===== src/rtl/eth_rx_pack.sv =====
// ---------------------------------------------------------------------------
// eth_rx_pack
//   Receive-side MAC front end in the PHY rx_clk domain. Strips the
//   preamble/SFD from the GMII byte stream, packs frame bytes little-endian
//   into 32-bit words and writes them into the receive RAM. It checks
//   CRC-32, length and rx_er, then presents a frame descriptor that stays
//   held until the consumer releases the buffer.
//
// Ports
//   clk_i, reset_i        receive clock, asynchronous active-high reset
//   rx_en_i               receiver enable (frames are dropped when low)
//   rx_dv_i/rx_er_i/rx_d_i GMII receive data valid / error / data byte
//   ram_a_o/ram_d_o       RAM word address / write data
//   ram_ceb_o/ram_web_o   RAM chip enable / write enable, both active low
//   frame_done_o          one-cycle pulse: descriptor valid
//   frame_len_o           byte count DA..FCS
//   frame_err_o           {runt, overflow, rx_er, crc_bad}
//   frame_ack_i           consumer releases the buffer (HOLD only)
//   busy_o                high whenever the FSM is not IDLE
//   drop_cnt_o            saturating count of frames not accepted
//
// Handshake: frame_done_o pulses once when the descriptor becomes valid;
// frame_len_o/frame_err_o are then stable until frame_ack_i is sampled high
// in HOLD. frame_ack_i is ignored in every other state.
// ---------------------------------------------------------------------------
module eth_rx_pack #(
    parameter int ADR_WIDTH  = 9,
    parameter int DATA_WIDTH = 32,
    parameter int MIN_FRAME  = 64
) (
    input  logic                  clk_i,
    input  logic                  reset_i,
    input  logic                  rx_en_i,
    input  logic                  rx_dv_i,
    input  logic                  rx_er_i,
    input  logic [7:0]            rx_d_i,
    output logic [ADR_WIDTH-1:0]  ram_a_o,
    output logic [DATA_WIDTH-1:0] ram_d_o,
    output logic                  ram_ceb_o,
    output logic                  ram_web_o,
    output logic                  frame_done_o,
    output logic [11:0]           frame_len_o,
    output logic [3:0]            frame_err_o,
    input  logic                  frame_ack_i,
    output logic                  busy_o,
    output logic [15:0]           drop_cnt_o
);

    localparam logic [2:0] S_IDLE     = 3'd0;
    localparam logic [2:0] S_PREAMBLE = 3'd1;
    localparam logic [2:0] S_DATA     = 3'd2;
    localparam logic [2:0] S_FLUSH    = 3'd3;
    localparam logic [2:0] S_HOLD     = 3'd4;
    localparam logic [2:0] S_DROP     = 3'd5;

    localparam logic [31:0] CRC_POLY    = 32'hEDB88320;
    localparam logic [31:0] CRC_RESIDUE = 32'hDEBB20E3;
    // Bytes that fit in the receive RAM.
    localparam logic [12:0] CAP_BYTES   = 13'(4 << ADR_WIDTH);

    logic [2:0]  state;
    logic [2:0]  state_nxt;
    logic        dv_q;
    logic        sof;
    logic        in_cap;
    logic        inc_drop;
    logic [11:0] byte_cnt;
    logic [31:0] crc;
    logic [23:0] lane_buf;   // lanes 0..2 of the word being assembled
    logic        ovf_flag;
    logic        er_flag;

    // Reflected CRC-32 update for one byte, LSB first, no final inversion.
    function automatic logic [31:0] crc32_byte(input logic [31:0] c,
                                               input logic [7:0]  d);
        logic [31:0] r;
        r = c ^ {24'h0, d};
        for (int i = 0; i < 8; i++) begin
            r = r[0] ? ((r >> 1) ^ CRC_POLY) : (r >> 1);
        end
        return r;
    endfunction

    assign sof      = rx_dv_i & ~dv_q;
    assign in_cap   = ({1'b0, byte_cnt} < CAP_BYTES);
    assign inc_drop = sof & (((state == S_IDLE) & ~rx_en_i) | (state == S_HOLD));

    always_comb begin
        state_nxt = state;
        case (state)
            S_IDLE: begin
                // dv already high without a rising edge means we joined a
                // frame midway (e.g. reset released mid-frame): discard it.
                if (rx_dv_i) begin
                    if (dv_q || !rx_en_i)    state_nxt = S_DROP;
                    else if (rx_d_i == 8'h55) state_nxt = S_PREAMBLE;
                    else if (rx_d_i == 8'hD5) state_nxt = S_DATA;
                    else                      state_nxt = S_DROP;
                end
            end
            S_PREAMBLE: begin
                if (!rx_dv_i)              state_nxt = S_IDLE;
                else if (rx_d_i == 8'hD5)  state_nxt = S_DATA;
                else if (rx_d_i != 8'h55)  state_nxt = S_DROP;
            end
            S_DATA:  if (!rx_dv_i) state_nxt = S_FLUSH;
            S_FLUSH: state_nxt = S_HOLD;
            S_HOLD:  if (frame_ack_i) state_nxt = rx_dv_i ? S_DROP : S_IDLE;
            S_DROP:  if (!rx_dv_i) state_nxt = S_IDLE;
            default: state_nxt = S_IDLE;
        endcase
    end

    always_ff @(posedge clk_i or posedge reset_i) begin
        if (reset_i) begin
            state        <= S_IDLE;
            // Treat dv as already high so a frame still running at reset
            // release is not mistaken for a new start.
            dv_q         <= 1'b1;
            byte_cnt     <= '0;
            crc          <= 32'hFFFFFFFF;
            lane_buf     <= '0;
            ovf_flag     <= 1'b0;
            er_flag      <= 1'b0;
            ram_a_o      <= '0;
            ram_d_o      <= '0;
            ram_ceb_o    <= 1'b1;
            ram_web_o    <= 1'b1;
            frame_done_o <= 1'b0;
            frame_len_o  <= '0;
            frame_err_o  <= '0;
            busy_o       <= 1'b0;
            drop_cnt_o   <= '0;
        end else begin
            state        <= state_nxt;
            busy_o       <= (state_nxt != S_IDLE);
            dv_q         <= rx_dv_i;
            ram_ceb_o    <= 1'b1;
            ram_web_o    <= 1'b1;
            frame_done_o <= 1'b0;

            if (inc_drop && (drop_cnt_o != 16'hFFFF)) begin
                drop_cnt_o <= drop_cnt_o + 16'd1;
            end

            case (state)
                S_DATA: begin
                    if (rx_dv_i) begin
                        crc <= crc32_byte(crc, rx_d_i);
                        if (byte_cnt != 12'hFFF) byte_cnt <= byte_cnt + 12'd1;
                        if (rx_er_i) er_flag <= 1'b1;
                        if (!in_cap) begin
                            ovf_flag <= 1'b1;
                        end else begin
                            case (byte_cnt[1:0])
                                // Lane 0 clears the upper lanes so a partial
                                // tail word is zero-padded.
                                2'd0: lane_buf        <= {16'h0, rx_d_i};
                                2'd1: lane_buf[15:8]  <= rx_d_i;
                                2'd2: lane_buf[23:16] <= rx_d_i;
                                default: begin
                                    ram_ceb_o <= 1'b0;
                                    ram_web_o <= 1'b0;
                                    ram_a_o   <= byte_cnt[ADR_WIDTH+1:2];
                                    ram_d_o   <= {rx_d_i, lane_buf};
                                end
                            endcase
                        end
                    end
                end
                S_FLUSH: begin
                    if ((byte_cnt[1:0] != 2'd0) && !ovf_flag) begin
                        ram_ceb_o <= 1'b0;
                        ram_web_o <= 1'b0;
                        ram_a_o   <= byte_cnt[ADR_WIDTH+1:2];
                        ram_d_o   <= {8'h0, lane_buf};
                    end
                    frame_len_o  <= byte_cnt;
                    frame_err_o  <= {(byte_cnt < 12'(MIN_FRAME)), ovf_flag,
                                     er_flag, (crc != CRC_RESIDUE)};
                    frame_done_o <= 1'b1;
                end
                S_HOLD: begin
                    if (frame_ack_i) begin
                        crc      <= 32'hFFFFFFFF;
                        byte_cnt <= '0;
                        ovf_flag <= 1'b0;
                        er_flag  <= 1'b0;
                    end
                end
                default: ;
            endcase
        end
    end

endmodule

===== config.mk =====
export PLATFORM = asap7
export DESIGN_NAME = eth_rx_pack
export DESIGN_NICKNAME = d
export VERILOG_FILES = /design/src/rtl/eth_rx_pack.sv
export SDC_FILE = /design/constraint.sdc
export NUM_CORES = 1
export LEC_CHECK = 0
export BUFFER_PORTS_ARGS = -buffer_cell BUFx4_ASAP7_75t_R
export CAP_MARGIN = 40
export CORE_ASPECT_RATIO = 0.75
export CORE_MARGIN = 1
export CORE_UTILIZATION = 55
export CORNER = TC
export DETAILED_ROUTE_END_ITERATION = 10
export PLACE_DENSITY = 0.83
export REMOVE_ABC_BUFFERS = 1
export SYNTH_ARGS = -nofsm -noshare
export SYNTH_HDL_FRONTEND = slang
export SYNTH_SLANG_ARGS = --single-unit

===== constraint.sdc =====
# times in ps, capacitances in fF
create_clock -name clk_i -period 1086 [get_ports clk_i]
set_input_delay 54.3 -clock clk_i [delete_from_list [all_inputs] [get_ports clk_i]]
set_output_delay 54.3 -clock clk_i [all_outputs]
set_load 2 [all_outputs]

# After elaboration in Yosys (flattened, before gate mapping)
# Cells that the tools add are included.
classes:
  bitwise: 15
  n_mux: 52
  reduce_logical: 22
  eq_ne: 21
  add_sub_neg: 2
  order_cmp: 2
op_table:
  columns: ["cell", "count"]
  rows:
  - ["two-way mux 32 bit", 14]
  - ["one-hot mux 32 bit (2 select lines)", 2]
  - ["NOT 13 -> 14 bit", 8]
  - ["two-way mux 12 bit", 3]
  - ["two-way mux 9 bit", 4]
  - ["two-way mux 3 bit", 11]
  - ["!= test 32 bit, second input constant", 1]
  - ["one-hot mux 8 bit (2 select lines)", 2]
  - ["XOR 32 x 8 -> 32 bit", 1]
  - ["one-hot mux 12 bit (2 select lines)", 1]
  - ["AND reduction 4 bit", 6]
  - ["one-hot mux 3 bit (6 select lines)", 1]
  - ["one-hot mux 9 bit (2 select lines)", 1]
  - ["adder 16 x 1 -> 16 bit, second input constant", 1]
  - ["!= test 16 bit, second input constant", 1]
  - ["!= test 2 bit, second input constant", 8]
  - ["adder 12 x 1 -> 12 bit, second input constant", 1]
  - ["less-than comparator 12 bit, second input constant", 1]
  - ["less-than comparator 12 x 7 -> 1 bit, second input constant", 1]
  - ["!= test 12 bit, second input constant", 1]
  - ["two-way mux 1 bit", 10]
  - ["nonzero test 2 bit", 5]
  - ["== test 8 x 7 -> 1 bit, second input constant", 1]
  - ["== test 8 bit, second input constant", 1]
  - ["other kinds (19)", 28]
word_totals:
  reg_bits: 150
  inputBits: 14
  wordCells: 131
  out_inout_bits: 77

# Logic depth before layout (Yosys ltp)
# Gate-level depths: netlist (run 1).
logic_depth:
  word_depth: 19
  depth_mapped: 8
  mapped_depth_nobuf: 7

# Least setup slack after synthesis (run 1)
# Ideal clock, no wire load.
synth_timing:
  kind: "register -> register"
  start: "reg state[1]"
  end: "reg lane_buf[0]"
  period_less_slack_ps: 337.7
  n_path_buf: 2
  path_stages_with_launch: 9
  arrival_time_ps: 318.9
  required_time_ps: 1067.1
  setup_time_ps: 18.9
  slack_ps: 748.3
  path_cell_list: "DFFASRHQNx1 INVx1 AND3x1 AND4x1 BUFx2 NAND2x1 BUFx2 NAND2x1 OA21x2"
synth_via:
  elab_chain_cells: 2
synth_lines:
  columns: ["element", "line_no", "source"]
  rows:
  - ["start, declared", "61", "logic [2:0] state;"]
  - ["start signal, assigned", "135", "state <= state_nxt;"]
  - ["== test 3 x 2 -> 1 bit", "146", "case (state)"]
  - ["AND reduction 4 bit (no line)", null, null]
  - ["end signal, assigned", "158", "2'd0: lane_buf <= {16'h0, rx_d_i};"]
  - ["end, declared", "69", "logic [23:0] lane_buf;"]
# Every way passes these cells.
# A chain may end at the register's enable or synchronous reset.

# Final worst setup path (run 1)
layout_timing:
  start: "reg state[1]"
  end: "reg ovf_flag"
layout_via:
  elab_chain_cells: 3
  word_cells_on_any_way: 8
  cone_classes: "5 x eq/ne; 1 x mux; 2 x reduce/logical"
layout_lines:
  columns: ["element", "line_no", "source"]
  rows:
  - ["== test 3 x 2 -> 1 bit / == test 3 bit (equally long branches)", "146", null]
  - ["!= test 2 bit (no line) / nonzero test 2 bit (equally long branches)", null, null]
  - ["AND reduction 4 bit (no line)", null, null]
  - ["end signal, assigned", "123", "ovf_flag <= 1'b0;"]
  - ["end signal, assigned", "153", "ovf_flag <= 1'b1;"]
  - ["end signal, assigned", "187", "ovf_flag <= 1'b0;"]
  - ["end, declared", "70", "logic ovf_flag;"]
# Parallel ways exist; a longest one is shown, timed or not.

==> results of run 1 <==
[worst max path at each step]
stage          slack (ps)  cells past startpoint     start        to
2_1_floorplan         404                      1   reset_i    crc[0]
3_3_place_gp          672                      7  state[1]  ovf_flag
3_5_place_dp          666                      7  state[1]  ovf_flag
4_1_cts               670                      7  state[1]  ovf_flag
5_1_grt               649                      7  state[1]  ovf_flag
6_report              664                      7  state[1]  ovf_flag
[worst max-delay path, cell delays in order (launching register included)]
cell and delay (ps):
DFFASRHQNx1 81, INVx1 33, AND4x1 35, BUFx3 68
NOR2x1 43, BUFx3 70, AO21x1 41, AOI21x1 12
[Yosys cell counts, types with 5 or more instances]
master	n
OR4x1	19
AOI22x1	31
INVx1	112
NOR2x1	5
XOR2x2	12
OA21x2	58
BUFx2	32
OR3x1	35
OR5x1	6
AND3x1	11
DFFASRHQNx1	150
AO21x1	23
NAND2x1	67
OAI21x1	24
AND4x1	10
XNOR2x2	74
[per-stage QoR]
stage	area [um^2]	hold slack, ps	utilization (%)	total power (W)	setup WS [ps]
2_1_floorplan	114.4	43.92	-	0.0002052	404.3
3_3_place_gp	126.6	57.35	63.88	0.0002190	672.2
3_5_place_dp	126.9	57.61	64.04	0.0002199	666.1
4_1_cts	132.8	2.363	67.00	0.0003667	670.0
5_1_grt	133.0	1.004	67.14	0.0003765	648.6
6_report	133.0	5.795	67.14	0.0003660	663.8
[layout make-up]
class	instances	share of cell area (%)
flip-flops and latches	150	42.74
repair buffers	100	7.782
clock buffers	18	2.685
multi-input cells	401	34.61
clock inverters	14	1.556
well taps	90	1.973
inverters	112	3.715
tie cells	150	4.932
[placed cells by master, fill, tap and decap left out, types with 5 or more instances in the layout]
cell type and count:
DFFASRHQNx1 150, TIEHIx1 150, INVx1 111, BUFx4 91, XNOR2x2 74, NAND2x1 67, OA21x2 58, OR3x1 35
AOI22x1 31, OAI21x1 24, AO21x1 23, OR4x1 19, BUFx10 18, XOR2x2 12, AND3x1 11, AND4x1 10
OR5x1 6, NOR2x1 5
[flip-flops by register name, indices dropped and copies added (netlist names), 3 cells and up]
register,cells
byte_cnt,12
crc,32
drop_cnt_o,16
frame_err_o,4
frame_len_o,12
lane_buf,24
ram_a_o,9
ram_d_o,32
state,3
[kinds of logic after synthesis]
kind of cell,count (synthesis),share of synthesized area [%]
other cells,1,0.03960
simple gates,168,14.10
buf+inv,146,6.785
xor+xnor,86,12.49
compound gates,147,15.10
flops,150,51.49
[power by group through the flow]
stage	Sequential, W	Clock, W	Combinational, W
2_1_floorplan	0.000148	0	0.0000576
3_3_place_gp	0.000148	0	0.0000706
3_5_place_dp	0.000148	0	0.0000716
4_1_cts	0.000145	0.000149	0.0000721
5_1_grt	0.000146	0.000155	0.0000757
6_report	0.000145	0.000149	0.0000721
[what timing repair did]
action / in CTS / in global routing
hold buffers: 3 / 1
hold endpoints to repair: 2 / 1
setup buffers: 0 / 0
[metal layers]
| metal | global-route usage, % | part of all wire [%] | vias up |
|---|---|---|---|
| M6 | 0 | 0 | 0 |
| M4 | 2.845 | 12 | 69 |
| M3 | 17.13 | 47 | 496 |
| M1 | - | - | 2600 |
| M7 | 0 | 0 | - |
| M5 | 2.380 | 2.5 | 2 |
| M2 | 24.64 | 38 | 3964 |
==> results by group, run 1 <==
Global routing
  – First-pass GRT wire length: 3240 um
  – GRT Overall Usage: 9.472%
  – Pin count of the biggest net entering global routing: 96
  – GRT overflow: 0
  – Vias in the first global route: ~6.4k

Pwr
  – Clk pwr share: 40.6%
  – VDD IR max: 1.791 mV
  – Flop pwr share: ~40%
  – Power Density: 2751 mW/mm^2
  – Sw Ratio: 33.09%
  – Part of the power in combinational logic: 19.7%
  – P_leak: between 100 and 150 nW
  – P_sw: 0.0001211 W
  – Int Pwr: 0.0002448 W

Cells and area
  – Share of layout cells above drive strength 1: 31.11%
  – Area Growth Syn to Fin: 20.45%
  – Register area: 56.86 um^2
  – Fill cell count: 955
  – Layout Cells excl Fill: 1035
  – Area of the multi-input gates: 46.04 um^2
  – N_diodes: 0
  – Nets: 946

Yosys
  – Distinct cell type count after synthesis: 34
  – Syn avg cell area: ~0.16 um^2
  – Asr flop ratio synth: 100.0%
  – Area leader, netlist: DFFASRHQNx1
  – Ranking of synthesized cells by area: DFFASRHQNx1, XNOR2x2, OA21x2
  – Synthesized area: roughly 110 um^2
  – Yosys top cell area share: about half
  – Seq/Total Area, Yosys: slightly above 50%
  – YS warnings: 1
  – Synthesized flop and latch total: 150
  – Gate count after technology mapping: 698
  – Top FF cell, synth: DFFASRHQNx1

Floorplan
  – FP Rows: 45
  – Die Area: 262.1 um^2
  – Starting density of the core: about 56%
  – Top Ports: 91
  – Core Region: 198.1 um^2
  – Die Wd: 18.36 um
  – Chip height: 14.27 um

Timing
  – Tmin final: 422.2 ps
  – Max Clock Skew: 6.099 ps
  – Maximum clock rate: 2368 MHz
  – Relative slew slack: 20.82%
  – Fin. Hold Viols: 0
  – Final Cycle Share: 38.88%
  – Max-slew violation count: 0
  – Final Setup Violations: 0
  – Worst Tran Pin Value: 253.4 ps
  – Setup_tns: 0 ps
  – Unrepaired setup endpoints after global routing: false

Drt
  – DR WL M4: 232 um
  – Final wirelength: 1990 um
  – Number of DRC markers in iteration 0: 184
  – Wirelength per Cell: 1.923 um
  – # DRC: 0
  – First-pass DRT Iterations: 4
  – DR vias: about 7.1k
  – Antenna-violating nets left: 0
  – M3 wire length: 941 um
  – Via/cell ratio: between 6 and 7
  – M2 WL: about 770 um

Place
  – Placed cell count: 998
  – GP Congestion: 0.5729
  – DP Wirelength: around 1400 um
  – IO Port Bufs: 90

Setup path
  – Crit path kind: flip-flop to flip-flop
  – Crit path max fanout: 36
  – Critical path endpoint category: flip-flop
  – CP startpoint kind: flip-flop
  – FF-to-FF path depth: 7
  – R2r setup slk: 664 ps
  – Worst EP required: 1150 ps
  – WP data arrival: approximately 500 ps
  – R2R Path Start: state[1]
  – FF-to-FF End: ovf_flag

Clock network
  – Worst-skew pair later-pin latency: 86 ps
  – CTS Buf Count: 17
  – Root buf cell: BUFx4
  – CTS tree: built
  – Clock tree buffer depth: 2
  – H-Tree Depth: 4
  – Clock Sinks: 150
  – Resized cells post-CTS: 0
  – Reg clk slew, reported paths: around 17 ps

Worst hold path
  – Hold endpoint: lane_buf[7]
  – Hold path cells: 2
  – Worst Min Path Start: rx_d_i[7]
  – Worst Hold Class: primary input to flip-flop

Run
  – Max Cap Viol: 0

Run status
  – Outcome: complete, no violations
(Power assumes the default switching activity.)
==> run 2: changes to the inputs <==
- clock period: 1086 -> 420 ps (I/O delays scaled with it)
==> results by group, run 2 (synthesis gave the netlist of run 1 again) <==
Pwr
  – Clk pwr share: 40.8%
  – Part of the power in combinational logic: 20.5%
  – Int Pwr: 0.0006459 W
  – Flop pwr share: 38.8%
  – VDD IR max: around 4.3 mV
  – Sw Ratio: 33.02%
  – Power Density: 7090 mW/mm^2
  – P_sw: 0.0003184 W
  – P_leak: 114.9 nW
  – Power Total: 0.0009644 W

Cells and area
  – Register area: 56.86 um^2
  – Most frequent cells in the layout: DFFASRHQNx1, TIEHIx1, INVx1, BUFx4, XNOR2x2
  – N_diodes: 0
  – Top flop regs: crc: 32 flops, ram_d_o: 32 flops, lane_buf: 24 flops
  – Area Growth Syn to Fin: 23.17%
  – Share of layout cells above drive strength 1: 33.77%
  – Finished Core Util: 68.65%
  – Fill cell count: 909
  – Nets: 984
  – Area of the multi-input gates: 46.04 um^2

Clock network
  – Postcts setup bufs: 0
  – H-Tree Depth: 4
  – Cts hold-fix bufs: 29
  – Worst-skew pair later-pin latency: 87 ps
  – Resized cells post-CTS: 0
  – Root buf cell: BUFx4
  – Reg clk slew, reported paths: 17 ps
  – CTS Buf Count: 17
  – Clock tree buffer depth: 2
  – CTS tree: built
  – Clock Sinks: 150

Setup path
  – WP data arrival: 428 ps
  – CP startpoint kind: flip-flop
  – Crit path max fanout: 21
  – Critical path endpoint category: flip-flop
  – Crit path kind: flip-flop to flip-flop
  – Worst EP required: 485 ps

Floorplan
  – Die Wd: 18.36 um
  – Die Area: 262.1 um^2
  – Top Ports: between 90 and 100
  – Chip height: about 14 um
  – Core Region: 198.1 um^2
  – Starting density of the core: 55.74%
  – FP Rows: 45

Drt
  – Antenna-violating nets left: 0
  – DR vias: 7404
  – First-pass DRT Iterations: 4
  – Number of DRC markers in iteration 0: around 180
  – Wirelength per Cell: 1.942 um
  – Via/cell ratio: between 6 and 7
  – # DRC: 0
  – Final wirelength: 2084 um

Global routing
  – Pin count of the biggest net entering global routing: 127
  – GRT Overall Usage: 9.717%
  – GRT overflow: 0
  – Vias in the first global route: 6538
  – First-pass GRT wire length: 3343 um

Timing
  – Fin. Hold Viols: 0
  – Worst Tran Pin Value: 180.6 ps
  – Final Setup Violations: 0
  – Maximum clock rate: 2754 MHz
  – Max Clock Skew: 7.429 ps
  – Max-slew violation count: 0
  – Tmin final: 363.1 ps
  – Relative slew slack: 43.55%
  – Unrepaired setup endpoints after global routing: false
  – Final Cycle Share: 86.45%

Place
  – DP Wirelength: 1433 um
  – GP Congestion: 0.5744
  – IO Port Bufs: 90

Run
  – Max Cap Viol: 0

Worst hold path
  – Worst Hold Class: primary input to flip-flop

Run status
  – Outcome: complete, no violations
-- run 2: final cells by class --
| class | count | area share (%) |
|---|---|---|
| inverters | 112 | 3.633 |
| flip-flops and latches | 150 | 41.80 |
| well taps | 90 | 1.929 |
| repair buffers | 138 | 9.882 |
| clock buffers | 19 | 2.755 |
| tie cells | 150 | 4.823 |
| clock inverters | 13 | 1.329 |
| multi-input cells | 401 | 33.85 |
-- run 2: per-stage QoR --
| stage | cells | setup TNS (ps) | cell area [um^2] | hold slack, ps | setup WS (ps) |
|---|---|---|---|---|---|
| 3_5_place_dp | 1004 | 0 | 127.4 | 39.57 | 63.08 |
| 2_1_floorplan | 813 | -23795 | 114.4 | 10.62 | -238.4 |
| 3_3_place_gp | 1004 | 0 | 127.4 | 39.36 | 72.59 |
| 4_1_cts | 1065 | 0 | 135.1 | 0.3616 | 61.74 |
| 6_report | 1073 | 0 | 136.0 | 4.981 | 56.91 |
| 5_1_grt | 1073 | 0 | 136.0 | 0.9826 | 42.50 |
-- run 2: per-layer routing --
layer / routed length, um / track usage (%) / vias up
M7: 0 / 0 / -
M6: 0 / 0 / 0
M5: 42 / 2.090 / 0
M4: 263 / 2.771 / 71
M3: 968 / 17.55 / 573
M2: 810 / 25.75 / 4084
M1: - / - / 2676
-- run 2: power groups by stage --
stage          clock, W  combinational, W  sequential (W)
5_1_grt        0.000408          0.000206        0.000375
3_5_place_dp          0          0.000188        0.000382
6_report       0.000393          0.000197        0.000374
4_1_cts        0.000394          0.000194        0.000374
2_1_floorplan         0          0.000149        0.000382
3_3_place_gp          0          0.000187        0.000382
-- run 2: critical path: stages, from the launching register on --
cell	delay, ps
DFFASRHQNx1	79
INVx1	33
OR3x1	43
OR3x1	34
OAI21x1	18
INVx1	69
NAND2x1	32
OA21x2	26
-- run 2: worst paths after layout --
kind	to	slack [ps]	startpoint	cells after the start
setup reg to reg	ram_a_o[7]	57	state[2]	7
hold / removal	lane_buf[15]	5	rx_d_i[7]	5
max in group asynchronous	crc[15]	247	reset_i	8
min in group asynchronous	crc[25]	10	reset_i	6
setup / recovery	ram_a_o[7]	57	state[2]	7
hold reg to reg	ovf_flag	57	ovf_flag	1
==> run 3: changes to the inputs <==
- CORE_UTILIZATION: 55 -> 37
- CTS_BUF_LIST: unset -> BUFx4_ASAP7_75t_R
- PLACE_DENSITY: 0.83 -> 0.62
==> results by group, run 3 (synthesis gave the netlist of run 1 again) <==
Setup path
  – FF-to-FF path depth: 7
  – WP data arrival: around 440 ps
  – R2r setup slk: 43 ps
  – Crit path from: state[0]
  – Crit path max fanout: 21
  – Worst EP required: 478 ps
  – R2R Path Start: state[0]
  – Crit path kind: flip-flop to flip-flop
  – Critical path endpoint category: flip-flop
  – CP startpoint kind: flip-flop
  – FF-to-FF End: ram_a_o[6]

Place
  – GP Congestion: 0.5526
  – DP Wirelength: 1609 um
  – Dpl cell area: 128.2 um^2
  – IO Port Bufs: 90

Floorplan
  – Die Area: 372.3 um^2
  – Core Region: 295.1 um^2
  – Starting density of the core: 37.43%
  – Die Wd: 21.95 um
  – Chip height: 16.96 um
  – FP Rows: 55
  – Top Ports: 91

Drt
  – First-pass DRT Iterations: 3
  – # DRC: 0
  – Number of DRC markers in iteration 0: 228
  – DR vias: 7371
  – Antenna-violating nets left: 0
  – Wirelength per Cell: 2.084 um
  – Via/cell ratio: 6.787
  – Final wirelength: 2263 um

Cells and area
  – Finished Core Util: between 40% and 50%
  – Most frequent cells in the layout: DFFASRHQNx1, TIEHIx1, INVx1, BUFx4, XNOR2x2
  – Area of the multi-input gates: 46.04 um^2
  – Fill cell count: 1473
  – N_diodes: 0
  – Register area: 56.86 um^2
  – Top flop regs: crc: 32 flops, ram_d_o: 32 flops, lane_buf: 24 flops
  – Share of layout cells above drive strength 1: 33.30%
  – Area Growth Syn to Fin: 20.51%
  – Finished Cell Area: 133.1 um^2
  – Nets: 977

Clock network
  – Postcts setup bufs: 0
  – Reg clk slew, reported paths: 26 ps
  – Worst-skew pair later-pin latency: a little under 80 ps
  – Clock tree buffer depth: 2
  – CTS tree: built
  – Root buf cell: BUFx4
  – Cts hold-fix bufs: 23
  – Resized cells post-CTS: 0
  – CTS Buf Count: 17
  – H-Tree Depth: 4
  – Clock Sinks: 150

Global routing
  – Pin count of the biggest net entering global routing: 81
  – GRT Overall Usage: ~7.5%
  – Gr busiest metal: M2
  – Grt M2 use: 19.59%
  – Vias in the first global route: 6569
  – M3 Use GR: 13.08%
  – Global Route M4 Usage: between 2 and 2.5%
  – GRT overflow: 0
  – First-pass GRT wire length: roughly 3500 um

Timing
  – Unrepaired setup endpoints after global routing: false
  – Final Setup Violations: 0
  – Worst Tran Pin Value: 264.3 ps
  – Tmin final: 377.3 ps
  – Max Clock Skew: 5.853 ps
  – Maximum clock rate: ~2700 MHz
  – Final Cycle Share: 89.82%
  – Setup_tns: 0 ps
  – Fin. Hold Viols: 0
  – Relative slew slack: 17.42%
  – Max-slew violation count: 0

Run
  – Max Cap Viol: 0

Worst hold path
  – Hold path cells: 4
  – Hold endpoint: ram_d_o[29]
  – Worst Hold Class: primary input to flip-flop
  – Worst Min Path Start: rx_d_i[5]

Pwr
  – Power Density: 6117 mW/mm^2
  – P_leak: between 100 and 150 nW
  – VDD IR max: around 2.6 mV

Run status
  – Outcome: complete, no violations
[run 3: cell types whose count changed in the layout (fill, tap and decap cells not counted), sizes merged]
cell | before | now
INV | 123 | 126
BUF | 157 | 149
CKINVDC | 2 | 0
[run 3: cell type report]
type | instances | area share, %
clock buffers | 18 | 1.380
clock inverters | 14 | 0.7887
inverters | 112 | 3.713
multi-input cells | 401 | 34.59
flip-flops and latches | 150 | 42.72
well taps | 110 | 2.410
tie cells | 150 | 4.929
repair buffers | 131 | 9.464
[run 3: metal layers]
layer  wire, um  part of all wire (%)
M6            0                     0
M7            0                     0
M3          992                    44
M4          216                   9.5
M5           61                   2.7
M2          994                    44
[run 3: where the power goes]
| part | internal [W] | total [W] | switching [W] |
|---|---|---|---|
| Combinational | 0.0000905 | 0.000193 | 0.000102 |
| Clock | 0.0000894 | 0.000248 | 0.000158 |
| Sequential | 0.000347 | 0.000373 | 0.0000266 |
[run 3: worst max-delay path, stage by stage (launching register included)]
cell	delay, ps
DFFASRHQNx1	86
INVx1	34
OR3x1	44
OR3x1	35
OAI21x1	18
INVx1	72
NAND2x1	32
OA21x2	26
[run 3: per-stage QoR]
step	setup slack (ps)	hold slack (ps)	power [W]	cells
after floorplan	-238.4	10.62	0.0005304	813
after global placement	58.61	39.47	0.0005712	1026
after detailed placement	52.61	39.76	0.0005722	1026
after CTS	49.59	1.007	0.0008188	1081
after global routing	29.51	0.03667	0.0008431	1086
final	42.74	5.507	0.0008141	1086
[run 3: worst max-delay path by stage]
stage	endpoint	slack [ps]	cells past startpoint
final	ram_a_o[6]	43	7
after global routing	ram_a_o[6]	30	7
after CTS	ram_d_o[28]	50	7
after detailed placement	ram_a_o[5]	53	7
after global placement	ram_a_o[6]	59	7
after floorplan	byte_cnt[8]	-238	6
